File: src/rtl/key_block_packer.sv
// key_block_packer: packs a memcache key byte stream little-endian into 12-byte
// blocks (k0, k1, k2) for the lookup3 hash core. The final partial block is zero-padded.
// Keys longer than MAX_KEY_LEN are dropped and flagged on key_err.
// Optional build macro KEYPACK_LENCHK_EN: checks the received byte count against
// hdr_key_len, which is sampled on the first byte of each key.
module key_block_packer #(
  parameter int unsigned MAX_KEY_LEN = 250,
  parameter int unsigned LEN_W       = 16
) (
  input  logic             CLK,
  input  logic             RST,
  input  logic             in_valid,
  output logic             in_ready,
  input  logic [7:0]       in_data,
  input  logic             in_last,
  input  logic [LEN_W-1:0] hdr_key_len,
  output logic             out_valid,
  input  logic             out_ready,
  output logic [31:0]      k0,
  output logic [31:0]      k1,
  output logic [31:0]      k2,
  output logic             endofword,
  output logic [LEN_W-1:0] key_length,
  output logic             key_err
);

  typedef enum logic [1:0] {StFill, StHold, StDrop} state_e;

  state_e           state_q, state_d;
  logic [95:0]      acc_q, acc_d;
  logic [3:0]       idx_q, idx_d;
  logic [LEN_W-1:0] cnt_q, cnt_d;
  logic [95:0]      blk_q, blk_d;
  logic             ov_q, ov_d;
  logic             eow_q, eow_d;
  logic [LEN_W-1:0] klen_q, klen_d;
  logic             err_q, err_d;

  logic [95:0]      blk_fill;
  logic [LEN_W-1:0] cnt_inc;
  logic             accept;
  logic             len_bad;

  assign in_ready   = (state_q != StHold);
  assign accept     = in_valid && in_ready;
  assign cnt_inc    = cnt_q + 1'b1;
  assign out_valid  = ov_q;
  assign k0         = blk_q[31:0];
  assign k1         = blk_q[63:32];
  assign k2         = blk_q[95:64];
  assign endofword  = eow_q;
  assign key_length = klen_q;
  assign key_err    = err_q;

`ifdef KEYPACK_LENCHK_EN
  logic [LEN_W-1:0] hlen_q, hlen_d;
  logic [LEN_W-1:0] exp_len;

  // The first byte of a key sees hdr_key_len directly; later bytes use the sampled copy.
  assign exp_len = (cnt_q == '0) ? hdr_key_len : hlen_q;
  assign len_bad = (cnt_inc != exp_len);

  // Capture the header length on the first accepted byte of each key.
  always_comb begin
    hlen_d = hlen_q;
    if (state_q == StFill && accept && cnt_q == '0) hlen_d = hdr_key_len;
  end

  // Header length register.
  always_ff @(posedge CLK) begin
    if (RST) hlen_q <= '0;
    else     hlen_q <= hlen_d;
  end
`else
  logic unused_hdr_key_len;
  assign unused_hdr_key_len = ^hdr_key_len;
  assign len_bad = 1'b0;
`endif

  // Accumulator with the incoming byte merged into its lane.
  always_comb begin
    blk_fill = acc_q;
    for (int i = 0; i < 12; i++) begin
      if (idx_q == 4'(i)) blk_fill[8*i +: 8] = in_data;
    end
  end

  // Next-state logic: byte accumulation, block hand-off, overflow and drop handling.
  always_comb begin
    state_d = state_q;
    acc_d   = acc_q;
    idx_d   = idx_q;
    cnt_d   = cnt_q;
    blk_d   = blk_q;
    ov_d    = ov_q;
    eow_d   = eow_q;
    klen_d  = klen_q;
    err_d   = 1'b0;
    case (state_q)
      StFill: begin
        if (accept) begin
          if (cnt_inc > LEN_W'(MAX_KEY_LEN)) begin
            // Overflow: discard the partial block and this byte.
            acc_d = '0;
            idx_d = '0;
            if (in_last) begin
              err_d = 1'b1;
              cnt_d = '0;
            end else begin
              state_d = StDrop;
            end
          end else if (in_last && len_bad) begin
            acc_d = '0;
            idx_d = '0;
            cnt_d = '0;
            err_d = 1'b1;
          end else if (in_last || idx_q == 4'd11) begin
            blk_d   = blk_fill;
            ov_d    = 1'b1;
            eow_d   = in_last;
            klen_d  = cnt_inc;
            acc_d   = '0;
            idx_d   = '0;
            // Cleared now; no byte can be accepted before the block leaves HOLD.
            cnt_d   = in_last ? '0 : cnt_inc;
            state_d = StHold;
          end else begin
            acc_d = blk_fill;
            idx_d = idx_q + 4'd1;
            cnt_d = cnt_inc;
          end
        end
      end
      StHold: begin
        if (out_ready) begin
          ov_d    = 1'b0;
          state_d = StFill;
        end
      end
      StDrop: begin
        if (accept && in_last) begin
          err_d   = 1'b1;
          cnt_d   = '0;
          state_d = StFill;
        end
      end
      default: state_d = StFill;
    endcase
  end

  // State and output registers.
  always_ff @(posedge CLK) begin
    if (RST) begin
      state_q <= StFill;
      acc_q   <= '0;
      idx_q   <= '0;
      cnt_q   <= '0;
      blk_q   <= '0;
      ov_q    <= 1'b0;
      eow_q   <= 1'b0;
      klen_q  <= '0;
      err_q   <= 1'b0;
    end else begin
      state_q <= state_d;
      acc_q   <= acc_d;
      idx_q   <= idx_d;
      cnt_q   <= cnt_d;
      blk_q   <= blk_d;
      ov_q    <= ov_d;
      eow_q   <= eow_d;
      klen_q  <= klen_d;
      err_q   <= err_d;
    end
  end

endmodule
File: config.mk
export PLATFORM = ihp-sg13g2
export DESIGN_NAME = key_block_packer
export DESIGN_NICKNAME = d
export VERILOG_FILES = /design/src/rtl/key_block_packer.sv
export SDC_FILE = /design/constraint.sdc
export NUM_CORES = 1
export LEC_CHECK = 0
export BUFFER_PORTS_ARGS = -buffer_cell sg13g2_buf_2
export CAP_MARGIN = 40
export CORE_MARGIN = 30
export CORE_UTILIZATION = 35
export CTS_CLUSTER_SIZE = 6
export DETAILED_ROUTE_END_ITERATION = 7
export GPL_TIMING_DRIVEN = 0
export PLACE_DENSITY_LB_ADDON = 0.1
export SLEW_MARGIN = 10
export SYNTH_ARGS = -nofsm -noshare
export SYNTH_HDL_FRONTEND = slang
export SYNTH_SLANG_ARGS = --single-unit
File: constraint.sdc
create_clock -name CLK -period 1.91 [get_ports CLK]
set_input_delay 0.0955 -clock CLK [delete_from_list [all_inputs] [get_ports CLK]]
set_output_delay 0.0955 -clock CLK [all_outputs]
set_load 0.005 [all_outputs]
==> flow_summary.json, run 1 <==
{
  "number_of_antenna_violations_at_the_first_check_in_global_routing": 0,
  "drv_fanout": 0,
  "grt_pass1_vias": 9430,
  "routed_wire_length_per_instance_um": 30.09,
  "grt_pass1_wl_um": 71590,
  "hold_start": "in_data[5]",
  "r2r-start": "idx_q[0]",
  "floorplan.die_area_um2": 88570,
  "grtUsagemetal3": 0.1205,
  "groute.usage.overall": 0.07097,
  "synth_area_um2": 19760,
  "min_period_over_period": 0.9374,
  "finish.net_count": 1648,
  "core.rowCount": 62,
  "htreeDepth": 3,
  "arrival_ps": 1960,
  "global_route.usage.metal2": 0.1679,
  "final.setup.worst_slack_ps": 119.5,
  "preCtsSetupSlack_ps": -332.8,
  "numCtsBuffers": 46,
  "globalRoute.totalOverflow": 0,
  "ff2ff_path_depth": 11,
  "critical_path.endpoint_type": "flop",
  "worstHoldEndpoint": "acc_q[45]",
  "min_period_ps": 1791,
  "cells_after_synthesis": 1155,
  "mean_instance_size_in_the_synthesized_netlist_um2": 17.11,
  "io_pins": 145,
  "post-route-cell-area_um2": 25140,
  "dieWidth_um": 297.6,
  "finalHoldViolCount": 0,
  "yosys_most_used_dff": "sg13g2_dfrbpq_1",
  "initial_standard_cell_utilization_of_the_core": 0.3556,
  "final_hold_slack_ps": 36.67,
  "synth.lib_cells_used.distinct": 38,
  "worst_slew_margin_rel": 0.8497,
  "clock_latency_ps": 310,
  "timing_worst_setup_path_type": "flop to flop",
  "grt_setup_unrepaired": "false",
  "ys_seq_area_frac": 0.5430,
  "status": "finished clean",
  "setup-violations-final": 0,
  "clkTransAtPathRegs_ps": 20,
  "worstMarginPinSlew_ps": 376.9,
  "die_outline_height_um": 297.6,
  "drc": 0,
  "flow.area_growth_from_synthesis_pct": 27.23,
  "clock_tree_skew_after_final_layout_ps": 10.94,
  "routabilityCongestion": 0.5164,
  "yosys_register_bits": 219,
  "crit_top_cell": "sg13g2_buf_2",
  "final-max-slew-violation-count": 0,
  "drive_gt1_frac": 0.1616,
  "layout_fillers": 3390,
  "min_path_type": "primary input to flop",
  "place.detailed.hpwl_um": 37720,
  "cts_tree": "done",
  "cap_violations": 0,
  "critical_path.max_fanout": 8,
  "static-leakage-power_nw": 2035,
  "dr.first_iter.drc_count": 453,
  "max_freq_ghz": 0.5585,
  "critical_path.cell_chain": "buf_4 -> buf_1 -> nand2b_1 -> buf_2 -> buf_1 -> nor2_1 -> buf_2 -> buf_2 -> mux2_1 -> nor2_1 -> nor3_1",
  "cts_buffer_depth": 3,
  "worst_ep_required_time_ps": 2080,
  "drt_pass1_iterations": 4,
  "synth_warnings": 1,
  "route.vias.total": 8972,
  "postRouteAntennaNets": 0,
  "irDropWorstVdd_mv": 5.209,
  "powerDensity_nw_per_um2": 483.4,
  "clock_sinks": 219,
  "number_of_port_buffers": 112,
  "grt_start_max_net_pins": 9,
  "start_kind": "flop",
  "worstReg2RegEnd": "blk_q[77]",
  "highest_count_cells_in_the_layout_ignoring_fill_and_taps": "sg13g2_dfrbpq_1, sg13g2_tiehi, sg13g2_nor2_1, sg13g2_buf_2, sg13g2_o21ai_1",
  "design.core.area_um2": 55570,
  "regToRegSetupSlack_ps": 120,
  "critical_path.max_stage_delay_ps": 210,
  "placed_area_um2": 22940,
  "totalWireLength_um": 48780,
  "via_per_inst": 5.535,
  "busiest_layer": "Metal2",
  "antenna_cells": 0,
  "hold_path_depth": 3,
  "grt.metal4_usage": 0,
  "floorplan.tapcells": 0,
  "timing.critical_path.slowest_stage_cell": "sg13g2_buf_1",
  "cts_root_buf": "sg13g2_buf_8"
}
-- worst max-delay path by stage --
stage | startpoint | end | cells past startpoint | slack [ps]
final | idx_q[0] | blk_q[77] | 11 | 120
after global routing | state_q[0] | blk_q[77] | 13 | 2
after CTS | idx_q[3] | blk_q[63] | 12 | 8
after detailed placement | state_q[0] | blk_q[63] | 13 | -330
after global placement | state_q[0] | blk_q[87] | 10 | 390
after floorplan | state_q[0] | blk_q[92] | 10 | 660
-- stage by stage --
stage / power (mW) / utilization / TNS [ps] / instances
finish: 12.15 / 0.4524 / 0 / 1621
floorplan: 6.897 / - / 0 / 1378
detailed placement: 7.230 / 0.4128 / -12730 / 1565
global route: 12.51 / 0.4524 / 0 / 1621
global placement: 7.189 / 0.4030 / 0 / 1490
CTS: 12.23 / 0.4509 / 0 / 1618
-- metal layers --
metal,part of all wire,wire (um),vias to the layer above
Metal3,0.47,22900,139
Metal1,-,-,4727
Metal5,0,0,-
Metal4,0.020,963,0
Metal2,0.51,24910,4106
-- critical path: cells and delay by family, from the launching register on --
kind / cells / cell delay, ps
buffers and inverters: 6 / 850
AND/OR/NAND/NOR: 4 / 440
multiplexers: 1 / 190
flip-flops: 1 / 170
-- synth_stat cells, types with 5 or more instances --
cell,number,share of area
sg13g2_nand3_1,43,0.020
sg13g2_nor2b_1,10,0.0046
sg13g2_buf_2,21,0.0096
sg13g2_nor3_2,5,0.0041
sg13g2_buf_1,50,0.018
sg13g2_nor3_1,92,0.042
sg13g2_nand2b_1,54,0.025
sg13g2_buf_8,12,0.014
sg13g2_a21o_1,17,0.011
sg13g2_and2_1,22,0.010
sg13g2_nand2_1,107,0.039
sg13g2_o21ai_1,135,0.062
sg13g2_and3_1,41,0.026
sg13g2_a21oi_1,13,0.0060
sg13g2_nor2_1,168,0.062
sg13g2_inv_1,27,0.0074
sg13g2_buf_4,29,0.021
sg13g2_dfrbpq_1,219,0.54
sg13g2_mux2_1,49,0.045
-- power by group --
group          switching [mW]  internal (mW)
registers              0.0435           6.40
logic                   0.454          0.283
clock network            1.56           3.41
-- repair_timing --
item / in CTS / in global routing
setup buffers: 0 / 2
setup endpoints to repair: 66 / 80
gates resized for setup: 10 / 10
hold endpoints to repair: 3 / 1
hold buffers: 3 / 1
gates cloned: 0 / 0
pin swaps: 0 / 1
-- flip-flops by register name, summed over array words and instances (netlist names) --
name and flops:
cnt_q 8, acc_q 96, blk_q 96, out_valid 1, endofword 1, key_length 10
state_q 2, idx_q 4, key_err 1
-- cell type report --
class	count	area [um2]	share of cell area
sequential	219	10730	0.4268
tie	225	1633	0.06496
inverter	27	147.0	0.005846
multi-input combinational	794	7566	0.3010
timing repair buffer	193	1706	0.06785
buffer	113	1308	0.05204
clock buffer	50	2050	0.08156
-- kinds of logic after synthesis --
logic type / synth area share
AO/OA/AOI/OAI: 0.08273
XOR/XNOR: 0.005877
buffers and inverters: 0.07337
flip-flops: 0.5430
multiplexers: 0.04500
other: 0.0007346
AND/OR/NAND/NOR: 0.2493
No activity file was read; power rests on OpenSTA's default activity.
==> inputs of run 2 (changes only) <==
- clock period: 1.91 -> 1.55 ns (I/O delays scaled with it)
==> run 2 against run 1 <==
Effect of this change: critical path depth decreased by 1; clock power increased by 23%; clock skew about the same; via count increased by 1.2%; cell count increased by 1.5%; sequential share of layout area decreased by 1.4 points; hold slack got worse by 4.5 ps; worst setup slack got worse by 56 ps; critical endpoint is now acc_q[32].
==> flow_summary.json, run 2 (synthesis gave the netlist of run 1 again) <==
{
  "status": "finished clean",
  "highest_count_cells_in_the_layout_ignoring_fill_and_taps": "sg13g2_tiehi, sg13g2_dfrbpq_1, sg13g2_nor2_1, sg13g2_buf_2, sg13g2_o21ai_1",
  "drive_gt1_frac": 0.1999,
  "routabilityCongestion": 0.5164,
  "core.rowCount": 62,
  "path_depth": 10,
  "worst_slew_margin_rel": 0.8550,
  "final-max-slew-violation-count": 0,
  "min_period_over_period": 0.9591,
  "number_of_port_buffers": 112,
  "cap_violations": 0,
  "postRouteAntennaNets": 0,
  "ff2ff_path_depth": 10,
  "design.core.area_um2": 55570,
  "start_kind": "flop",
  "worst_ep_required_time_ps": 1730,
  "metal2Wirelength_um": 25530,
  "route.vias.total": 9081,
  "flow.area_growth_from_synthesis_pct": 31.63,
  "p_switching_mw": 2.563,
  "preCtsSetupSlack_ps": -692.8,
  "power_frac_seq": 0.527,
  "power.share.clock": 0.407,
  "setup-violations-final": 0,
  "powerDensity_nw_per_um2": 579.6,
  "post-route-cell-area_um2": 26010,
  "place.detailed.hpwl_um": 37720,
  "drc": 0,
  "multi_input_comb_area_um2": 7695,
  "irDropWorstVdd_mv": 17.03,
  "antenna_cells": 0,
  "drt_pass1_iterations": 4,
  "die_outline_height_um": 297.6,
  "grt_pass1_vias": 9528,
  "critical_path.max_stage_delay_ps": 180,
  "cts_buffer_depth": 3,
  "power.combinational.fraction": 0.067,
  "power_switching_share": 0.1700,
  "clkTransAtPathRegs_ps": 20,
  "critical_path.max_fanout": 8,
  "route.metal4.wl_um": 1075,
  "grt_pass1_wl_um": 72260,
  "globalRoute.totalOverflow": 0,
  "layout_fillers": 3320,
  "number_of_antenna_violations_at_the_first_check_in_global_routing": 0,
  "via_per_inst": 5.517,
  "initial_standard_cell_utilization_of_the_core": 0.3556,
  "static-leakage-power_nw": 2005,
  "cp.buffers_inverters": 5,
  "final.setup.worst_slack_ps": 63.45,
  "wl_metal3_um": 22980,
  "htreeDepth": 3,
  "io_pins": 145,
  "placed_area_um2": 22940,
  "floorplan.tapcells": 0,
  "clock_sinks": 219,
  "min_period_ps": 1487,
  "cts_root_buf": "sg13g2_buf_8",
  "groute.usage.overall": 0.07152,
  "finalHoldViolCount": 0,
  "internal_power_mw": 12.51,
  "hold_path_depth": 4,
  "dr.first_iter.drc_count": 438,
  "dieWidth_um": 297.6,
  "layout.cells.most_common": "sg13g2_tiehi",
  "timing.critical_path.max_delay_family": "buffers and inverters",
  "cts_tree": "done",
  "clock_latency_ps": 310,
  "drv_fanout": 0,
  "crit_top_cell": "sg13g2_buf_4",
  "arrival_ps": 1670,
  "totalWireLength_um": 49600,
  "grt_start_max_net_pins": 9,
  "critical_path.endpoint_type": "flop",
  "min_path_type": "primary input to flop",
  "max_freq_ghz": 0.6727,
  "floorplan.die_area_um2": 88570,
  "worstMarginPinSlew_ps": 363.6,
  "ff_latch_area_um2": 10730,
  "numCtsBuffers": 46,
  "clock_tree_skew_after_final_layout_ps": 10.73,
  "finish.net_count": 1673,
  "timing_worst_setup_path_type": "flop to flop",
  "routed_wire_length_per_instance_um": 30.13,
  "timing.critical_path.slowest_stage_cell": "sg13g2_dfrbpq_1",
  "critical_path.cell_chain": "buf_4 -> buf_4 -> nand2b_2 -> nand3b_1 -> buf_8 -> buf_4 -> nor4_2 -> buf_2 -> and2_1 -> a21o_1"
}
## run 2: path summary, 6_finish.rpt
check                                     from        endpoint  slack, ps
worst min-delay path                 out_ready      state_q[0]         30
worst max register to register        idx_q[2]       acc_q[32]         60
worst min register to register  key_length[15]  key_length[15]        270
worst max-delay path                  idx_q[2]       acc_q[32]         60
## run 2: power by group through the flow
stage,Combinational [mW],Sequential (mW),Clock [mW]
3_5_place_dp,0.910,8.00,0
4_1_cts,0.977,7.94,6.21
6_report,1.00,7.94,6.13
3_3_place_gp,0.864,7.99,0
2_1_floorplan,0.504,7.99,0
5_1_grt,1.12,7.95,6.43
## run 2: repair_timing
| action | 4_1_cts | 5_1_grt |
|---|---|---|
| setup buffers | 14 | 10 |
| hold endpoints to repair | 16 | 0 |
| setup endpoints to repair | 190 | 175 |
| resized for setup | 76 | 66 |
| hold buffers | 9 | 0 |
| pin swaps | 9 | 17 |
## run 2: routing by layer
| metal | up-vias | part of all wire | global-route usage |
|---|---|---|---|
| Metal4 | 2 | 0.022 | 0.0001913 |
| Metal2 | 4143 | 0.51 | 0.1687 |
| Metal1 | 4780 | - | - |
| Metal3 | 156 | 0.46 | 0.1216 |
| Metal5 | - | 0.00028 | 0 |
## run 2: worst min-delay path: cells and delay by family
family / cells / cell delay (ps)
compound gates: 1 / 80
buf+inv: 2 / 100
simple gates: 1 / 30
## run 2: stage by stage
step	hold slack [ps]	total power [mW]	util	cells	TNS (ps)
floorplan	202.3	8.499	-	1378	0
global placement	263.2	8.859	0.4030	1490	0
detailed placement	265.9	8.909	0.4128	1565	-54750
CTS	17.79	15.13	0.4600	1637	0
global route	33.95	15.51	0.4680	1646	-11.32
finish	32.19	15.08	0.4680	1646	0
## run 2: final cells by class
type / count / area share
plain buffers: 112 / 0.05358
clock buffers: 50 / 0.07883
inverters: 27 / 0.005650
multi-input cells: 794 / 0.2958
flip-flops and latches: 219 / 0.4127
tie cells: 225 / 0.06278
repair buffers: 219 / 0.09062
==> inputs of run 3 (changes only) <==
- ABC_AREA: unset -> 1
- PLACE_DENSITY: unset -> 0.65
- PLACE_DENSITY_LB_ADDON: 0.1 -> unset
==> run 3 against run 2 <==
Effect of this change: critical path type unchanged; critical endpoint is now acc_q[28]; sequential power up 6.7%; sequential share of layout area down 1.5 points; first-iteration DRC count up 26%; the flow now finishes with violations (setup timing); clock power about the same; routed wire length down 7.2%; global-route usage down 0.25 points; fmax down 15%; largest power group unchanged; flip-flop and latch count unchanged.
==> flow_summary.json, run 3 <==
{
  "status": "finished, violations left",
  "violations_in_the_final_reports": "setup timing",
  "postRouteAntennaNets": 0,
  "fraction_of_the_mapped_netlist_area_in_simple_logic_gates": 0.1132,
  "highest_count_cells_in_the_layout_ignoring_fill_and_taps": "sg13g2_tiehi, sg13g2_dfrbpq_1, sg13g2_o21ai_1, sg13g2_buf_1, sg13g2_buf_2",
  "timing_worst_setup_path_type": "flop to flop",
  "clock_tree_skew_after_final_layout_ps": 4.943,
  "placed_cells_incl_taps": 1586,
  "final-instance-count-excl-fill": 1709,
  "grt_pass1_vias": 9544,
  "cts_buffer_depth": 3,
  "critical_path.max_fanout": 8,
  "final_hold_slack_ps": 35.01,
  "max_freq_ghz": 0.5751,
  "yosysTopAreaCell": "sg13g2_dfrbpq_1",
  "hold_start": "in_last",
  "arrival_ps": 1900,
  "layout_fillers": 3020,
  "place.detailed.hpwl_um": 33740,
  "cts_tree": "done",
  "die_outline_height_um": 292.9,
  "worstReg2RegEnd": "acc_q[28]",
  "parity_gate_share_of_the_synthesized_area_counting_xor_and_xnor_cells": 0.003059,
  "totalNegativeSetupSlack_ps": -25660,
  "number_of_port_buffers": 121,
  "synth_area_um2": 18980,
  "worstMarginPinSlew_ps": 353.2,
  "number_of_antenna_violations_at_the_first_check_in_global_routing": 0,
  "finalHoldViolCount": 0,
  "synth.most_common_cell": "sg13g2_dfrbpq_1",
  "dr.first_iter.drc_count": 550,
  "synth_warnings": 1,
  "flow.area_growth_from_synthesis_pct": 42.06,
  "grt_pass1_wl_um": 68460,
  "floorplan.die_area_um2": 85790,
  "io_pins": 145,
  "setup-violations-final": 206,
  "netlist.area_leader.share": 0.5652,
  "antenna_cells": 0,
  "yosys_register_bits": 219,
  "critical_path.endpoint_type": "flop",
  "busiest_layer": "Metal2",
  "drive_gt1_frac": 0.2101,
  "multi_input_comb_area_um2": 6530,
  "min_period_over_period": 1.122,
  "routabilityCongestion": 0.5119,
  "worst_slew_margin_rel": 0.8591,
  "ff2ff_path_depth": 17,
  "post_synth_mux_area_share": 0,
  "synth-compound-area-share": 0.2098,
  "route.vias.total": 9313,
  "cts_root_buf": "sg13g2_buf_8",
  "finish.utilization": 0.5035,
  "initial_standard_cell_utilization_of_the_core": 0.3544,
  "preCtsSetupSlack_ps": -1598,
  "groute.usage.overall": 0.06898,
  "finish.net_count": 1736,
  "via_per_inst": 5.449,
  "routed_wire_length_per_instance_um": 26.94,
  "global_route.usage.metal2": 0.1718,
  "synth_commonest_cells": "sg13g2_dfrbpq_1, sg13g2_o21ai_1, sg13g2_a21oi_1, sg13g2_inv_1, sg13g2_nand2_1",
  "irDropWorstVdd_mv": 10.10,
  "floorplan.tapcells": 0,
  "worst_ep_required_time_ps": 1710,
  "clock_latency_ps": 300,
  "core.rowCount": 61,
  "layout.cells.most_common": "sg13g2_tiehi",
  "min_period_ps": 1739,
  "drt_pass1_iterations": 5,
  "drv_fanout": 0,
  "ff_latch_area_um2": 10740,
  "numCtsBuffers": 46,
  "design.core.area_um2": 53570,
  "cap_violations": 0,
  "post_synth_main_area_contributors": "sg13g2_dfrbpq_1, sg13g2_o21ai_1, sg13g2_a21oi_1, sg13g2_a22oi_1, sg13g2_nand2_1",
  "clock_sinks": 219,
  "grt_start_max_net_pins": 9,
  "static-leakage-power_nw": 1872,
  "grt.metal4_usage": 0.0001497,
  "htreeDepth": 3,
  "clkTransAtPathRegs_ps": 20,
  "yosys_most_used_dff": "sg13g2_dfrbpq_1",
  "final.setup.worst_slack_ps": -188.8,
  "synth_comb_area_leader": "compound AO/OA/AOI/OAI gates",
  "ys_seq_area_frac": 0.5652,
  "synth.lib_cells_used.distinct": 27,
  "grt_setup_unrepaired": "true",
  "regToRegSetupSlack_ps": -190,
  "min_path_type": "primary input to flop",
  "cells_after_synthesis": 1153,
  "drc": 0,
  "r2r-start": "cnt_q[1]",
  "totalWireLength_um": 46040,
  "start_kind": "flop",
  "final-max-slew-violation-count": 0,
  "worstHoldEndpoint": "key_err",
  "powerDensity_nw_per_um2": 653.1,
  "grtUsagemetal3": 0.1102,
  "hold_path_depth": 3,
  "mean_instance_size_in_the_synthesized_netlist_um2": 16.46,
  "globalRoute.totalOverflow": 0,
  "dieWidth_um": 292.9
}
## run 3: repair_timing
action | CTS | global route
cloned | 0 | 0
hold endpoints to repair | 1 | 0
setup buffers | 62 | 32
gates resized for setup | 180 | 79
pin swaps | 24 | 25
hold buffers | 1 | 0
endpoints found under the setup margin | 210 | 217
## run 3: worst max path at each step
stage | to | cells past startpoint | start | slack (ps)
floorplan | blk_q[79] | 15 | cnt_q[0] | 60
global placement | blk_q[85] | 15 | cnt_q[0] | -220
detailed placement | blk_q[85] | 18 | cnt_q[0] | -1600
CTS | blk_q[85] | 17 | cnt_q[0] | -190
global route | blk_q[78] | 17 | cnt_q[1] | -300
finish | acc_q[28] | 17 | cnt_q[1] | -190
## run 3: critical path: stages, from the launching register on
cell	delay, ps
sg13g2_dfrbpq_2	190
sg13g2_nand2_2	60
sg13g2_nor2_2	70
sg13g2_nand3_1	100
sg13g2_buf_1	110
sg13g2_xnor2_1	150
sg13g2_nand2_2	70
sg13g2_buf_2	90
sg13g2_nand2_2	80
sg13g2_inv_2	40
sg13g2_nand2_2	70
sg13g2_nor2_2	80
sg13g2_buf_8	90
sg13g2_buf_16	90
sg13g2_buf_16	80
sg13g2_buf_16	70
sg13g2_a22oi_1	60
sg13g2_nor2_1	100
## run 3: per-stage QoR
step	total power, mW	instance area [um2]
finish	17.61	26970
global route	18.19	26970
CTS	17.48	26400
detailed placement	10.68	22350
global placement	10.49	21700
floorplan	9.739	20600
## run 3: per-layer routing
metal | share of wire | wire length (um)
Metal2 | 0.54 | 24960
Metal4 | 0.022 | 1001
Metal5 | 0.00096 | 44
Metal3 | 0.44 | 20030
## run 3: power by group
| group | switching (mW) | total [mW] | internal [mW] |
|---|---|---|---|
| registers | 0.164 | 8.47 | 8.31 |
| logic | 1.48 | 3.04 | 1.56 |
| clock network | 1.90 | 6.10 | 4.20 |
## run 3: kinds of logic (layout without fill, tap and decap cells)
kind of cell	after synthesis	after routing
xor+xnor	4	4
flops	219	219
buf+inv	227	560
other cells	2	225
simple gates	280	280
compound gates	421	421
## run 3: layout make-up
type,instances,area share
flip-flops and latches,219,0.3981
tie cells,225,0.06055
clock buffers,50,0.07602
repair buffers,290,0.1410
multi-input cells,705,0.2421
plain buffers,93,0.05564
inverters,127,0.02651
